[src/rtl/up_cmd_bridge_if.sv]
// Byte-stream and register-bus signals of the command bridge.
//
// Handshake rule for both byte streams (rx_*, tx_*): a byte moves on a
// clock edge only when valid and ready are both 1 in that cycle. The
// sender keeps data stable while valid is high and ready is low.
interface up_cmd_bridge_if;
  logic [7:0]  rx_data;
  logic        rx_valid;
  logic        rx_ready;
  logic [7:0]  tx_data;
  logic        tx_valid;
  logic        tx_ready;
  logic        up_cs;
  logic        up_wr;
  logic        up_rd;
  logic [31:0] up_addr;
  logic [31:0] up_data_wr;
  logic [31:0] up_data_rd;
  logic        up_busy;

  // Bridge side: consumes commands, produces responses, masters the bus.
  modport master (
    input  rx_data, rx_valid, tx_ready, up_data_rd, up_busy,
    output rx_ready, tx_data, tx_valid, up_cs, up_wr, up_rd, up_addr, up_data_wr
  );

  // Environment side: command source, response sink and register bus.
  modport slave (
    output rx_data, rx_valid, tx_ready, up_data_rd, up_busy,
    input  rx_ready, tx_data, tx_valid, up_cs, up_wr, up_rd, up_addr, up_data_wr
  );
endinterface

[src/rtl/up_cmd_bridge.sv]
// Byte-stream to register-bus command bridge.
// Frames: opcode ('W' 0x57 / 'R' 0x52), 4 address bytes MSB first, then
// 4 write-data bytes MSB first for writes. One bus strobe per frame, then
// a response: 'K' (write ok), 'D'+4 data bytes (read ok), 'T' (timeout),
// 'E' (unknown opcode).
module up_cmd_bridge #(
  parameter int unsigned TIMEOUT = 1023
) (
  input  logic            clk,
  input  logic            rst,
  up_cmd_bridge_if.master bus,
  output logic [2:0]      state_dbg
);

  localparam logic [2:0] S_IDLE   = 3'd0;
  localparam logic [2:0] S_ADDR   = 3'd1;
  localparam logic [2:0] S_WDATA  = 3'd2;
  localparam logic [2:0] S_STROBE = 3'd3;
  localparam logic [2:0] S_WAIT   = 3'd4;
  localparam logic [2:0] S_RESP   = 3'd5;

  localparam logic [7:0] OP_WR    = 8'h57;
  localparam logic [7:0] OP_RD    = 8'h52;
  localparam logic [7:0] RSP_ERR  = 8'h45;
  localparam logic [7:0] RSP_TMO  = 8'h54;
  localparam logic [7:0] RSP_OK   = 8'h4B;
  localparam logic [7:0] RSP_DATA = 8'h44;

  // Last busy cycle index before the access is abandoned.
  localparam logic [15:0] TMO_LAST = 16'(TIMEOUT - 1);

  logic [2:0]  state;
  logic        op_wr;
  logic [1:0]  byte_cnt;
  logic [15:0] tmo_cnt;
  logic [31:0] addr_q;
  logic [31:0] wdata_q;
  // Response bytes, current byte in the top 8 bits, shifted up per transfer.
  logic [39:0] resp_sr;
  // Bytes still to send, including the one currently presented.
  logic [2:0]  resp_left;
  logic        in_rx_state;
  logic        rx_fire;
  logic        tx_fire;

  // rx_ready is gated by rst so it reads 0 for the whole reset pulse and
  // rises in the very first cycle after rst drops.
  assign in_rx_state    = (state == S_IDLE) || (state == S_ADDR) || (state == S_WDATA);
  assign bus.rx_ready   = in_rx_state && !rst;
  assign rx_fire        = bus.rx_valid && bus.rx_ready;
  assign bus.tx_valid   = (state == S_RESP);
  assign bus.tx_data    = resp_sr[39:32];
  assign tx_fire        = bus.tx_valid && bus.tx_ready;
  assign bus.up_cs      = (state == S_STROBE);
  assign bus.up_wr      = (state == S_STROBE) && op_wr;
  assign bus.up_rd      = (state == S_STROBE) && !op_wr;
  assign bus.up_addr    = addr_q;
  assign bus.up_data_wr = wdata_q;
  assign state_dbg      = state;

  // Frame decode, bus access sequencing and response serialisation.
  always_ff @(posedge clk) begin
    if (rst) begin
      state     <= S_IDLE;
      op_wr     <= 1'b0;
      byte_cnt  <= 2'd0;
      tmo_cnt   <= 16'd0;
      addr_q    <= 32'd0;
      wdata_q   <= 32'd0;
      resp_sr   <= 40'd0;
      resp_left <= 3'd0;
    end else begin
      case (state)
        S_IDLE: begin
          if (rx_fire) begin
            if (bus.rx_data == OP_WR || bus.rx_data == OP_RD) begin
              op_wr    <= (bus.rx_data == OP_WR);
              byte_cnt <= 2'd0;
              state    <= S_ADDR;
            end else begin
              resp_sr   <= {RSP_ERR, 32'd0};
              resp_left <= 3'd1;
              state     <= S_RESP;
            end
          end
        end
        S_ADDR: begin
          if (rx_fire) begin
            addr_q   <= {addr_q[23:0], bus.rx_data};
            byte_cnt <= byte_cnt + 2'd1;
            if (byte_cnt == 2'd3) begin
              state <= op_wr ? S_WDATA : S_STROBE;
            end
          end
        end
        S_WDATA: begin
          if (rx_fire) begin
            wdata_q  <= {wdata_q[23:0], bus.rx_data};
            byte_cnt <= byte_cnt + 2'd1;
            if (byte_cnt == 2'd3) begin
              state <= S_STROBE;
            end
          end
        end
        S_STROBE: begin
          tmo_cnt <= 16'd0;
          state   <= S_WAIT;
        end
        S_WAIT: begin
          if (!bus.up_busy) begin
            if (op_wr) begin
              resp_sr   <= {RSP_OK, 32'd0};
              resp_left <= 3'd1;
            end else begin
              resp_sr   <= {RSP_DATA, bus.up_data_rd};
              resp_left <= 3'd5;
            end
            state <= S_RESP;
          end else begin
            tmo_cnt <= tmo_cnt + 16'd1;
            if (tmo_cnt == TMO_LAST) begin
              resp_sr   <= {RSP_TMO, 32'd0};
              resp_left <= 3'd1;
              state     <= S_RESP;
            end
          end
        end
        S_RESP: begin
          if (tx_fire) begin
            resp_sr   <= {resp_sr[31:0], 8'd0};
            resp_left <= resp_left - 3'd1;
            if (resp_left == 3'd1) begin
              state <= S_IDLE;
            end
          end
        end
        default: state <= S_IDLE;
      endcase
    end
  end

endmodule

[src/flat_wrapper.sv]
// flat-port wrapper written by rule: the top's interface ports become plain ports
module up_cmd_bridge_flat 
#(
  parameter int unsigned TIMEOUT = 1023
)
  (clk, rst, state_dbg, bus_rx_data, bus_rx_valid, bus_tx_ready, bus_up_data_rd, bus_up_busy, bus_rx_ready, bus_tx_data, bus_tx_valid, bus_up_cs, bus_up_wr, bus_up_rd, bus_up_addr, bus_up_data_wr);
  up_cmd_bridge_if bus_i ();
  input  logic clk;
  input  logic rst;
  output logic [2:0] state_dbg;
  input wire logic [$bits(bus_i.rx_data)-1:0] bus_rx_data;
  input wire logic [$bits(bus_i.rx_valid)-1:0] bus_rx_valid;
  input wire logic [$bits(bus_i.tx_ready)-1:0] bus_tx_ready;
  input wire logic [$bits(bus_i.up_data_rd)-1:0] bus_up_data_rd;
  input wire logic [$bits(bus_i.up_busy)-1:0] bus_up_busy;
  output wire logic [$bits(bus_i.rx_ready)-1:0] bus_rx_ready;
  output wire logic [$bits(bus_i.tx_data)-1:0] bus_tx_data;
  output wire logic [$bits(bus_i.tx_valid)-1:0] bus_tx_valid;
  output wire logic [$bits(bus_i.up_cs)-1:0] bus_up_cs;
  output wire logic [$bits(bus_i.up_wr)-1:0] bus_up_wr;
  output wire logic [$bits(bus_i.up_rd)-1:0] bus_up_rd;
  output wire logic [$bits(bus_i.up_addr)-1:0] bus_up_addr;
  output wire logic [$bits(bus_i.up_data_wr)-1:0] bus_up_data_wr;
  assign bus_i.rx_data = bus_rx_data;
  assign bus_i.rx_valid = bus_rx_valid;
  assign bus_i.tx_ready = bus_tx_ready;
  assign bus_i.up_data_rd = bus_up_data_rd;
  assign bus_i.up_busy = bus_up_busy;
  assign bus_rx_ready = bus_i.rx_ready;
  assign bus_tx_data = bus_i.tx_data;
  assign bus_tx_valid = bus_i.tx_valid;
  assign bus_up_cs = bus_i.up_cs;
  assign bus_up_wr = bus_i.up_wr;
  assign bus_up_rd = bus_i.up_rd;
  assign bus_up_addr = bus_i.up_addr;
  assign bus_up_data_wr = bus_i.up_data_wr;
  up_cmd_bridge #(.TIMEOUT(TIMEOUT)) u_core (.clk(clk), .rst(rst), .bus(bus_i), .state_dbg(state_dbg));
endmodule
[config.mk]
export PLATFORM = asap7
export DESIGN_NAME = up_cmd_bridge_flat
export DESIGN_NICKNAME = d
export VERILOG_FILES = /design/src/rtl/up_cmd_bridge_if.sv /design/src/rtl/up_cmd_bridge.sv /design/src/flat_wrapper.sv
export SDC_FILE = /design/constraint.sdc
export NUM_CORES = 1
export LEC_CHECK = 0
export BUFFER_PORTS_ARGS = -buffer_cell BUFx2_ASAP7_75t_R
export CAP_MARGIN = 20
export CORE_UTILIZATION = 50
export CORNER = TC
export DETAILED_ROUTE_END_ITERATION = 8
export PLACE_DENSITY = 0.84
export SLEW_MARGIN = 0
export SYNTH_ARGS = -nofsm -noshare
export SYNTH_HDL_FRONTEND = slang
export SYNTH_SLANG_ARGS = --single-unit
[constraint.sdc]
# times in ps, capacitances in fF
create_clock -name clk -period 830 [get_ports clk]
set_clock_uncertainty 20 [all_clocks]
set_input_delay 166 -clock clk [delete_from_list [all_inputs] [get_ports clk]]
set_output_delay 166 -clock clk [all_outputs]
set_load 0.5 [all_outputs]
Word-level counts from Yosys, hierarchy flattened
Index checks and enable logic that the tools add are counted.
{"block": "word_totals", "reg_bits": 129, "in_bits": 45, "out_inout_bits": 80, "wordCells": 87}
{"block": "op_classes", "addsub": 3, "n_eq_ne": 22, "n_mux": 32, "reduce_logical": 22}
{"cell": "$mux 40", "count": 5}
{"cell": "$pmux 40 s3", "count": 1}
{"cell": "$mux 3", "count": 16}
{"cell": "$mux 36", "count": 1}
{"cell": "$pmux 16 s2", "count": 1}
{"cell": "$pmux 3 s6", "count": 1}
{"cell": "$add 16x1->16 const B", "count": 1}
{"cell": "$eq 16x10->1 const B", "count": 1}
{"cell": "$eq 8x7->1 const B", "count": 2}
{"cell": "$mux 16", "count": 1}
{"cell": "$ne 2x2->1 const B", "count": 7}
{"cell": "$pmux 3 s3", "count": 1}
{"cell": "$ne 2x1->1 const B", "count": 4}
{"cell": "$reduce_and 8->1", "count": 1}
{"cell": "$eq 3x1->1 const B", "count": 2}
{"cell": "$eq 3x2->1 const B", "count": 2}
{"cell": "$eq 3x3->1 const B", "count": 2}
{"cell": "$mux 2", "count": 3}
{"cell": "$reduce_and 2->1", "count": 3}
{"cell": "$logic_and 1x1->1", "count": 5}
{"cell": "$reduce_and 5->1", "count": 1}
{"cell": "$pmux 2 s2", "count": 1}
{"cell": "$reduce_and 4->1", "count": 1}
{"cell": "$reduce_bool 2->1", "count": 2}
{"cell": "11 further kinds", "count": 14}

Longest topological paths before layout
Gate-level depths: netlist (run 1).
{"block": "depth", "ltp_word": 7, "mapped_depth": 8}

Least setup slack after synthesis (run 1)
OpenSTA, ideal clock, no wires.
{"block": "synth_timing", "path_kind": "input -> output", "from": "input rst", "to": "output bus_rx_ready", "t_arrival_ps": 257.9, "slack_ps": 386.1, "stages": 3, "n_path_buf": 2, "path_cell_list": "BUFx2 > BUFx2 > NOR2x1"}
{"block": "synth_via", "elab_chain_len": 2}
{"element": "start, declared", "line": "flat_wrapper.sv:9", "rtl": "input logic rst;"}
{"element": "$logic_not 1->1", "line": "up_cmd_bridge.sv:49", "rtl": "assign bus.rx_ready = in_rx_state && !rst;"}
{"element": "$logic_and 1x1->1", "line": "up_cmd_bridge.sv:49"}
{"element": "end, declared", "line": "flat_wrapper.sv:16", "rtl": "output wire logic [$bits(bus_i.rx_ready)-1:0] bus_rx_ready;"}
No other way between the ends.

Final worst setup path (run 1)
{"block": "layout_timing", "from": "register u_core.state[1], in the netlist u_core.state_dbg[1]", "to": "output bus_tx_valid"}
{"block": "layout_via", "elab_chain_len": 1}
{"element": "start, declared", "line": "up_cmd_bridge.sv:32", "rtl": "logic [2:0] state;"}
{"element": "start signal, assigned", "line": "up_cmd_bridge.sv:92", "rtl": "state <= op_wr ? S_WDATA : S_STROBE;"}
{"element": "$eq 3x3->1", "line": "up_cmd_bridge.sv:51", "rtl": "assign bus.tx_valid = (state == S_RESP);"}
{"element": "end, declared", "line": "flat_wrapper.sv:18", "rtl": "output wire logic [$bits(bus_i.tx_valid)-1:0] bus_tx_valid;"}
No other way between the ends.

==> results of run 1 <==
==> cells in the final DEF (no fill, tap or decap), types with 7 or more instances in the layout <==
cell type | netlist | final
AND5x1 | 8 | 8
BUFx2 | 50 | 126
AOI22x1 | 23 | 23
AND2x2 | 9 | 9
DFFHQNx1 | 129 | 129
OA211x2 | 70 | 70
AO21x2 | 7 | 7
AO21x1 | 77 | 77
OR3x1 | 21 | 21
NOR2x1 | 19 | 19
AND4x1 | 32 | 32
AOI211x1 | 28 | 28
NAND2x1 | 9 | 9
INVx1 | 119 | 118
AND3x1 | 13 | 13
BUFx10 | 0 | 17
AO32x1 | 12 | 12
==> synthesized netlist by cell type, types with 2 or more instances <==
cell type	count	area, µm²
AND3x1	13	1.14
NOR3x1	3	0.481
AOI22x1	23	3.35
OR3x1	21	1.84
BUFx2	50	3.65
BUFx3	16	1.40
NAND2x1	9	0.787
OA211x2	70	8.16
AND2x2	9	0.787
XNOR2x2	2	0.321
OR2x2	5	0.437
AOI21x1	6	0.700
AO32x1	12	1.40
AO31x2	5	1.17
DFFHQNx1	129	37.6
AOI211x1	28	4.90
OA21x2	3	0.306
OAI21x1	6	0.700
NAND3x1	2	0.321
BUFx6f	2	0.292
OR4x1	6	0.612
AND4x1	32	3.27
NOR2x1	19	1.66
AOI221x1	2	0.408
AND5x1	8	0.933
INVx3	2	0.146
AO21x2	7	0.714
OR5x1	2	0.233
AO211x2	2	0.467
INVx1	119	5.21
AO21x1	77	6.74
==> where the power goes <==
part / switching, µW / internal, µW / total (µW)
combinational: 140 / 106 / 246
clock: 79.8 / 148 / 227
sequential: 23.0 / 239 / 262
==> metrics by stage <==
step / power [µW] / instances / hold WS, ps
after floorplan: 492 / 698 / 34.0
after global placement: 510 / 855 / 37.0
after CTS: 736 / 887 / 38.2
after global routing: 757 / 887 / 39.3
final: 735 / 887 / 37.8
after detailed placement: 512 / 855 / 37.6
==> registers in the layout (all words and copies together) (netlist names) <==
name	count
u_core.resp_sr	40
u_core.bus.up_addr	32
u_core.bus.up_data_wr	32
u_core.tmo_cnt	16
u_core.resp_left	3
u_core.state_dbg	3
u_core.byte_cnt	2
u_core.op_wr	1
==> worst max-delay path: stages, from the launching register on <==
cell and delay, ps:
DFFHQNx1 100, INVx1 37, OR3x1 54, INVx3 60, BUFx2 37
==> layout make-up <==
class | instances | area [µm²]
tap | 98 | 2.86
multi-input combinational | 379 | 43.2
clock inverter | 6 | 0.773
sequential | 129 | 37.6
fill | 879 | 73.7
timing repair buffer | 128 | 9.45
inverter | 121 | 5.37
clock buffer | 26 | 5.70
==> final timing paths <==
| check | cells after the start | slack, ps | to | start |
|---|---|---|---|---|
| max | 4 | 264 | bus_tx_valid | u_core.state_dbg[1]$_SDFFE_PP0P_ |
| min | 1 | 38 | u_core.resp_sr[26]$_SDFFE_PP0P_ | u_core.resp_sr[26]$_SDFFE_PP0P_ |
| max reg2reg | 5 | 320 | u_core.resp_sr[34]$_SDFFE_PP0P_ | u_core.state_dbg[0]$_SDFFE_PP0P_ |
| min reg2reg | 1 | 38 | u_core.resp_sr[26]$_SDFFE_PP0P_ | u_core.resp_sr[26]$_SDFFE_PP0P_ |
==> logic make-up (layout without fill, tap and decap cells) <==
kind of cell / after synthesis / count (layout)
AO/OA/AOI/OAI: 244 / 244
AND/OR/NAND/NOR: 132 / 132
flip-flops: 129 / 129
XOR/XNOR: 3 / 3
buffers and inverters: 190 / 281
==> per-layer routing <==
metal	part of all wire [%]	vias to the layer above	routed length (µm)	track usage (%)
M6	0	0	0	0
M4	11	89	191	3.35
M7	0	-	0	0
M1	-	2621	-	-
M5	4.4	0	80	3.17
M2	36	3580	646	20.1
M3	49	415	898	17.7
==> reports/metrics.cfg, run 1 <==
[status]
outcome = complete, no violations

[routing]
antenna_left = 0
drc = 0
post_drt_wl_per_cell_um = 2.05
drt-total-wl_um = 1820
drt_first_pass_iters = 4
vias = 6705
drt-initial-drc-count = 234
viasPerCell = 7.56

[power_and_ir_drop]
power_density_nw_per_um2 = 7010
vdd_drop_max_uv = 2860
leakagePower_uw = 0.0975

[global_routing]
grt_first_pass_wirelength_um = 2920
grt_pass1_vias = 6160
grt_overflow = 0
grt_max_degree = 85
grt_use_total_pct = 9.07

[cells_and_area]
final_nets = 821
fin_util_pct = 58.8
fin_area_um2 = 105
synthToLayoutAreaGrowth_pct = 14.6
antenna-diode-count = 0
drive_gt1_share_pct = 34.5

[clocking]
path_clk_slew_ps = 15
cts_tree = built
clockBufferDepth = 2
cts_root_buf = BUFx4
cts_made_buffers = 17
cts-hold-fix-buffers = 0
h-tree-depth = 4
cts_setup_buffers = 0
clock_latency_ps = 83
cts_resized = 0
clock-sinks = 129

[floorplanning]
rows = 49
die_area_um2 = 241
core_um2 = 179
die_width_um = 15.5
ios = 125
start_util_pct = 51.3
die_h_um = 15.5

[yosys]
yosysUniqueCellTypes = 39
synth_comb_area_leader = compound AO/OA/AOI/OAI gates
synth_cells = 698
synth_compound_area_share_pct = 32.3
synth_xor_area_share_pct = 0.525
postSynthAreaPerCell_um2 = 0.131
yosysSeqAreaShare_pct = 41.1
ys_dominant_reg_cell = DFFHQNx1
yosys_warnings = 1
synth-simple-area-share_pct = 14.3
synthesis.area_um2 = 91.6
synthArstFlopShare_pct = 0
ys_ff_latch = 129
synthAdderAreaFrac_pct = 0
synth_fp_nets = 743

[sta]
final_hold_viol_count = 0
fin_crit_sh_pct = 68.2
setup_viol_count_final = 0
tightest_slew_ps = 233
fin_tns_setup_ps = 0
fmax_mhz = 1770
slew_headroom_pct = 27.3
min_period_ps = 566
slew_viol_final = 0
setup_ws_ps = 264
rsz0062_at_grt = no

[critical_path]
critPathKind = flop to output pin
critPathRequiredTime_ps = 644
crit_fanout = 26
start_kind = flop
critical_path_arrival_ps = 380
cp-end-kind = output pin

[placement]
dp_hpwl_um = 1220
place_area_um2 = 98.5
port_buffers = 124
place_ws_ps = 240
place.gp.congestion = 0.556

[hold_path]
worst_hold_path_type = flop to flop

[run]
drv_cap = 0

No activity file was read; power rests on OpenSTA's default activity.
==> run 2, diff against run 1 <==
--- a/config.mk
+++ b/config.mk
@@ -10,7 +10,7 @@
 export CORE_UTILIZATION = 50
 export CORNER = TC
 export DETAILED_ROUTE_END_ITERATION = 8
-export PLACE_DENSITY = 0.84
+export PLACE_DENSITY = 0.86
 export SLEW_MARGIN = 0
 export SYNTH_ARGS = -nofsm -noshare
 export SYNTH_HDL_FRONTEND = slang
==> constraint.sdc (replaced) <==
# times in ps, capacitances in fF
create_clock -name clk -period 495 [get_ports clk]
set_clock_uncertainty 20 [all_clocks]
set_input_delay 99 -clock clk [delete_from_list [all_inputs] [get_ports clk]]
set_output_delay 99 -clock clk [all_outputs]
set_load 0.5 [all_outputs]
==> reports/metrics.cfg, run 2 (synthesis gave the netlist of run 1 again) <==
[global_routing]
grt_first_pass_wirelength_um = 2970  ; was 2920 µm
grt_use_total_pct = 9.25  ; was 9.07%
grt_overflow = 0  ; unchanged
grt_pass1_vias = 6300  ; was 6160
grt_max_degree = 69  ; was 85

[routing]
vias = 6698  ; was 6705
drt-initial-drc-count = 160  ; was 234
antenna_left = 0  ; unchanged
drt-total-wl_um = 1830  ; was 1820 µm
drt_first_pass_iters = 4  ; unchanged
drc = 0  ; unchanged
m4_length_um = 176  ; was 191 µm
post_drt_wl_per_cell_um = 2.05  ; about the same
top_layer = M5  ; unchanged
wl_m2_um = 661  ; was 646 µm
wl_m3_um = 918  ; was 898 µm
viasPerCell = 7.49  ; was 7.56

[cells_and_area]
synthToLayoutAreaGrowth_pct = 15.2  ; was 14.6%
layout_common_cells = 128 x DFFHQNx1, 124 x BUFx2, 118 x INVx1  ; was 129 x DFFHQNx1, 126 x BUFx2, 118 x INVx1
fillerInstances = 859  ; was 879
fin_util_pct = 59.1  ; was 58.8%
antenna-diode-count = 0  ; unchanged
layout_commonest_cell = DFFHQNx1  ; unchanged
regMostFlops = u_core.resp_sr  ; unchanged
largest_reg_flops = 40  ; unchanged
drive_gt1_share_pct = 35.2  ; was 34.5%
final_nets = 828  ; was 821

[power_and_ir_drop]
power_density_nw_per_um2 = 11800  ; was 7010 nW/µm²
power_uw = 1240  ; was 735 µW
vdd_drop_max_uv = 3630  ; was 2860 µV
leakagePower_uw = 0.0986  ; was 0.0975 µW

[placement]
port_buffers = 124  ; unchanged
place.gp.congestion = 0.549  ; was 0.556
dp_hpwl_um = 1240  ; was 1220 µm

[sta]
fin_crit_sh_pct = 93.5
fmax_mhz = 2160
fin_tns_setup_ps = 0  ; unchanged
rsz0062_at_grt = no  ; unchanged
setup_viol_count_final = 0  ; unchanged
tightest_slew_ps = 211  ; was 233 ps
slew_viol_final = 0  ; unchanged
slew_headroom_pct = 34.1  ; was 27.3%
final_hold_viol_count = 0  ; unchanged
min_period_ps = 463

[critical_path]
cp-end-kind = output pin  ; unchanged
r2r_slack_ps = 86  ; was 320 ps
critical_path_arrival_ps = 344  ; was 380 ps
critPathKind = flop to output pin  ; unchanged
critPathRequiredTime_ps = 376  ; was 644 ps
start_kind = flop  ; unchanged
crit_fanout = 18  ; was 26

[floorplanning]
ios = 125  ; unchanged
die_area_um2 = 241  ; unchanged
rows = 49  ; unchanged
die_h_um = 15.5  ; unchanged
start_util_pct = 51.3  ; unchanged
core_um2 = 179  ; unchanged
die_width_um = 15.5  ; unchanged

[clocking]
clockBufferDepth = 2  ; unchanged
clock-sinks = 129  ; unchanged
cts_tree = built  ; unchanged
cts_made_buffers = 17  ; unchanged
h-tree-depth = 4  ; unchanged
clock_latency_ps = 85  ; was 83 ps
cts_root_buf = BUFx4  ; unchanged
path_clk_slew_ps = 15  ; about the same

[hold_path]
worst_hold_path_type = input pin to flop  ; was flop to flop

[run]
drv_cap = 0  ; unchanged

[status]
outcome = complete, no violations  ; unchanged

-- run 2: changes by cell type in the layout (fill, tap and decap cells not counted) --
cell,previous run,this run
BUFx10,17,16
BUFx2,126,124
BUFx3,3,10
DFFHQNx1,129,128
DFFHQNx2,0,1
INVx6,2,5
-- run 2: final cells by class --
cell class,count,area (µm²),area share (%)
multi-input cells,379,43.2,40.9
clock inverters,9,1.12,1.06
flip-flops and latches,129,37.6,35.6
inverters,121,5.37,5.08
well taps,98,2.86,2.71
repair buffers,135,10.1,9.53
clock buffers,23,5.35,5.07
-- run 2: worst max-delay path, stage by stage (launching register included) --
cell      delay (ps)
DFFHQNx2          86
INVx1             33
OR3x1             55
INVx3             49
BUFx2             33
-- run 2: path summary, 6_finish.rpt --
kind | start | endpoint | cells after the start
max reg2reg | u_core.state_dbg[2]$_SDFFE_PP0P_ | u_core.resp_sr[34]$_SDFFE_PP0P_ | 6
max | u_core.state_dbg[1]$_SDFFE_PP0P_ | bus_tx_valid | 4
min reg2reg | u_core.resp_sr[30]$_SDFFE_PP0P_ | u_core.resp_sr[38]$_SDFFE_PP0P_ | 1
min | bus_up_data_rd[0] | u_core.resp_sr[0]$_SDFFE_PP0P_ | 2
-- run 2: stage by stage --
stage / setup slack [ps] / hold slack (ps) / instance area (µm²) / cells
floorplan: 165 / 34.0 / 91.6 / 698
finish: 32.1 / 16.3 / 106 / 894
detailed placement: 98.7 / 37.5 / 99.1 / 862
global placement: 98.6 / 37.7 / 99.1 / 862
global route: 21.1 / 11.1 / 106 / 894
CTS: 11.9 / 16.5 / 106 / 894
-- run 2: routing by layer --
layer | vias up | global-route usage (%)
M1 | 2635 | -
M2 | 3569 | 20.3
M3 | 397 | 18.3
M4 | 97 | 3.62
M5 | 0 | 2.97
M6 | 0 | 0
M7 | - | 0
-- run 2: power breakdown --
| group | internal (µW) | switching, µW | total, µW | leakage, µW |
|---|---|---|---|---|
| clock | 240 | 142 | 382 | 0.00931 |
| sequential | 401 | 39.0 | 440 | 0.0286 |
| combinational | 184 | 237 | 421 | 0.0608 |
| total | 825 | 418 | 1240 | 0.0986 |
-- run 2: timing repair --
item	CTS	global route
setup buffers	0	0
hold buffers	0	0
resized for setup	0	1
endpoints found under the setup margin	0	1
==> run 3, diff against run 2 <==
--- a/config.mk
+++ b/config.mk
@@ -5,12 +5,12 @@
 export SDC_FILE = /design/constraint.sdc
 export NUM_CORES = 1
 export LEC_CHECK = 0
-export BUFFER_PORTS_ARGS = -buffer_cell BUFx2_ASAP7_75t_R
 export CAP_MARGIN = 20
-export CORE_UTILIZATION = 50
+export CORE_UTILIZATION = 23
 export CORNER = TC
 export DETAILED_ROUTE_END_ITERATION = 8
-export PLACE_DENSITY = 0.86
+export DONT_BUFFER_PORTS = 1
+export PLACE_DENSITY = 0.5
 export SLEW_MARGIN = 0
 export SYNTH_ARGS = -nofsm -noshare
 export SYNTH_HDL_FRONTEND = slang
==> reports/metrics.cfg, run 3 (synthesis gave the netlist of run 1 again) <==
[floorplanning]
core_um2 = 393  ; was 179 µm²
die_width_um = 22.0  ; was 15.5 µm
die_h_um = 22.0  ; was 15.5 µm
ios = 125  ; unchanged
die_area_um2 = 482  ; was 241 µm²
start_util_pct = 23.3  ; was 51.3%
rows = 73  ; was 49

[cells_and_area]
drive_gt1_share_pct = 24.1  ; was 35.2%
fillerInstances = 1670  ; was 859
largest_reg_flops = 40  ; unchanged
final_nets = 712  ; was 828
antenna-diode-count = 0  ; unchanged
register_area_um2 = 37.6  ; unchanged
stdcell_count = 826  ; was 894
synthToLayoutAreaGrowth_pct = 7.10  ; was 15.2%
layout_common_cells = 128 x DFFHQNx1, 118 x INVx1, 77 x AO21x1  ; was 128 x DFFHQNx1, 124 x BUFx2, 118 x INVx1
regMostFlops = u_core.resp_sr  ; unchanged
layout_commonest_cell = DFFHQNx1  ; unchanged
multi_input_area_um2 = 43.2  ; unchanged

[routing]
vias = 6269  ; was 6698
drc = 0  ; unchanged
antenna_left = 0  ; unchanged
wl_m2_um = 862  ; was 661 µm
viasPerCell = 7.59  ; was 7.49
drt-initial-drc-count = 163  ; was 160
wl_m3_um = 950  ; was 918 µm
drt-total-wl_um = 2160  ; was 1830 µm
post_drt_wl_per_cell_um = 2.62  ; was 2.05 µm
drt_first_pass_iters = 4  ; unchanged
m4_length_um = 213  ; was 176 µm

[status]
outcome = complete, no violations  ; unchanged

[power_and_ir_drop]
pwr-share-seq_pct = 37.1  ; was 35.4%
clkPwrFrac_pct = 29.5  ; was 30.7%
switchingPower_uw = 415  ; was 418 µW
intPower_uw = 766  ; was 825 µW
power_frac_comb_pct = 33.4  ; was 33.9%
vdd_drop_max_uv = 2660  ; was 3630 µV
swShare_pct = 35.1  ; was 33.6%
power_density_nw_per_um2 = 12000  ; was 11800 nW/µm²
leakagePower_uw = 0.0854  ; was 0.0986 µW

[clocking]
cts_root_buf = BUFx4  ; unchanged
cts_tree = built  ; unchanged
h-tree-depth = 4  ; unchanged
path_clk_slew_ps = 16  ; was 15 ps
clock_latency_ps = 89  ; was 85 ps
clock-sinks = 129  ; unchanged
cts_setup_buffers = 0  ; unchanged
cts_made_buffers = 17  ; unchanged
clockBufferDepth = 2  ; unchanged

[global_routing]
grt_max_degree = 84  ; was 69
grt_overflow = 0  ; unchanged
grt_pass1_vias = 5610  ; was 6300
grt_first_pass_wirelength_um = 3240  ; was 2970 µm
grt_use_total_pct = 5.45  ; was 9.25%

[critical_path]
critical_path_arrival_ps = 335  ; was 344 ps
r2r-start = u_core.state_dbg[0]$_SDFFE_PP0P_  ; was u_core.state_dbg[2]$_SDFFE_PP0P_
crit_fanout = 26  ; was 18
critPathKind = flop to output pin  ; unchanged
start_kind = flop  ; unchanged
cp-end-kind = output pin  ; unchanged
critPathRequiredTime_ps = 376  ; about the same
crit_path_start = u_core.state_dbg[1]$_SDFFE_PP0P_  ; unchanged

[sta]
fin_tns_setup_ps = 0  ; unchanged
tightest_slew_ps = 216  ; was 211 ps
fin_crit_sh_pct = 91.7  ; was 93.5%
slew_viol_final = 0  ; unchanged
rsz0062_at_grt = no  ; unchanged
final_hold_viol_count = 0  ; unchanged
fmax_mhz = 2200  ; was 2160 MHz
min_period_ps = 454  ; was 463 ps
setup_viol_count_final = 0  ; unchanged
slew_headroom_pct = 32.6  ; was 34.1%

[hold_path]
holdCritStartpoint = bus_rx_data[2]  ; was bus_up_data_rd[0]
worst_hold_path_type = input pin to flop  ; unchanged

[placement]
place.gp.congestion = 0.518  ; was 0.549
port_buffers = 0  ; was 124
dp_hpwl_um = 1410  ; was 1240 µm
dp_cells = 784  ; was 862

[run]
drv_cap = 0  ; unchanged

## run 3: worst paths after layout
path	endpoint	slack (ps)	cells after the start
setup / recovery	bus_tx_valid	41	3
hold / removal	u_core.bus.up_addr[2]$_SDFFE_PP0P_	9	1
setup reg to reg	u_core.resp_left[1]$_SDFFE_PP0P_	82	7
hold reg to reg	u_core.resp_sr[8]$_SDFFE_PP0P_	38	1
## run 3: worst max-delay path, stage by stage (launching register included)
cell,delay (ps)
DFFHQNx2,87
INVx1,35
OR3x1,54
INVx3,61
## run 3: area by class of cell
| class | instances | area share (%) |
|---|---|---|
| well taps | 146 | 4.34 |
| inverters | 121 | 5.47 |
| clock buffers | 20 | 4.53 |
| flip-flops and latches | 129 | 38.4 |
| clock inverters | 12 | 1.56 |
| multi-input cells | 379 | 44.0 |
| repair buffers | 19 | 1.72 |
## run 3: layer usage
layer  up-vias  GRT usage (%)
M6           0              0
M5           2           2.66
M1        2404              -
M3         319           9.49
M7           -              0
M2        3443           11.9
M4         101           2.92
## run 3: timing repair
item | in CTS | in global routing
endpoints found under the hold margin | 37 | 0
gates resized for setup | 0 | 1
endpoints found under the setup margin | 0 | 1
hold buffers | 10 | 0
## run 3: through the flow
| stage | power, µW | utilization, % | hold WS [ps] | setup WS, ps | area (µm²) |
|---|---|---|---|---|---|
| after floorplan | 825 | - | 34.0 | 165 | 91.6 |
| after global placement | 843 | 23.3 | 38.3 | 96.0 | 91.4 |
| after detailed placement | 842 | 23.3 | 38.2 | 94.9 | 91.4 |
| after CTS | 1190 | 25.0 | 4.98 | 13.9 | 98.1 |
| after global routing | 1220 | 25.0 | 0.765 | 23.4 | 98.1 |
| final | 1180 | 25.0 | 8.71 | 41.2 | 98.1 |
## run 3: power groups by stage
stage | sequential, µW | clock (µW) | combinational [µW]
global route | 440 | 365 | 418
CTS | 438 | 355 | 399
finish | 438 | 349 | 395
global placement | 448 | 0 | 395
floorplan | 436 | 0 | 389
detailed placement | 448 | 0 | 394
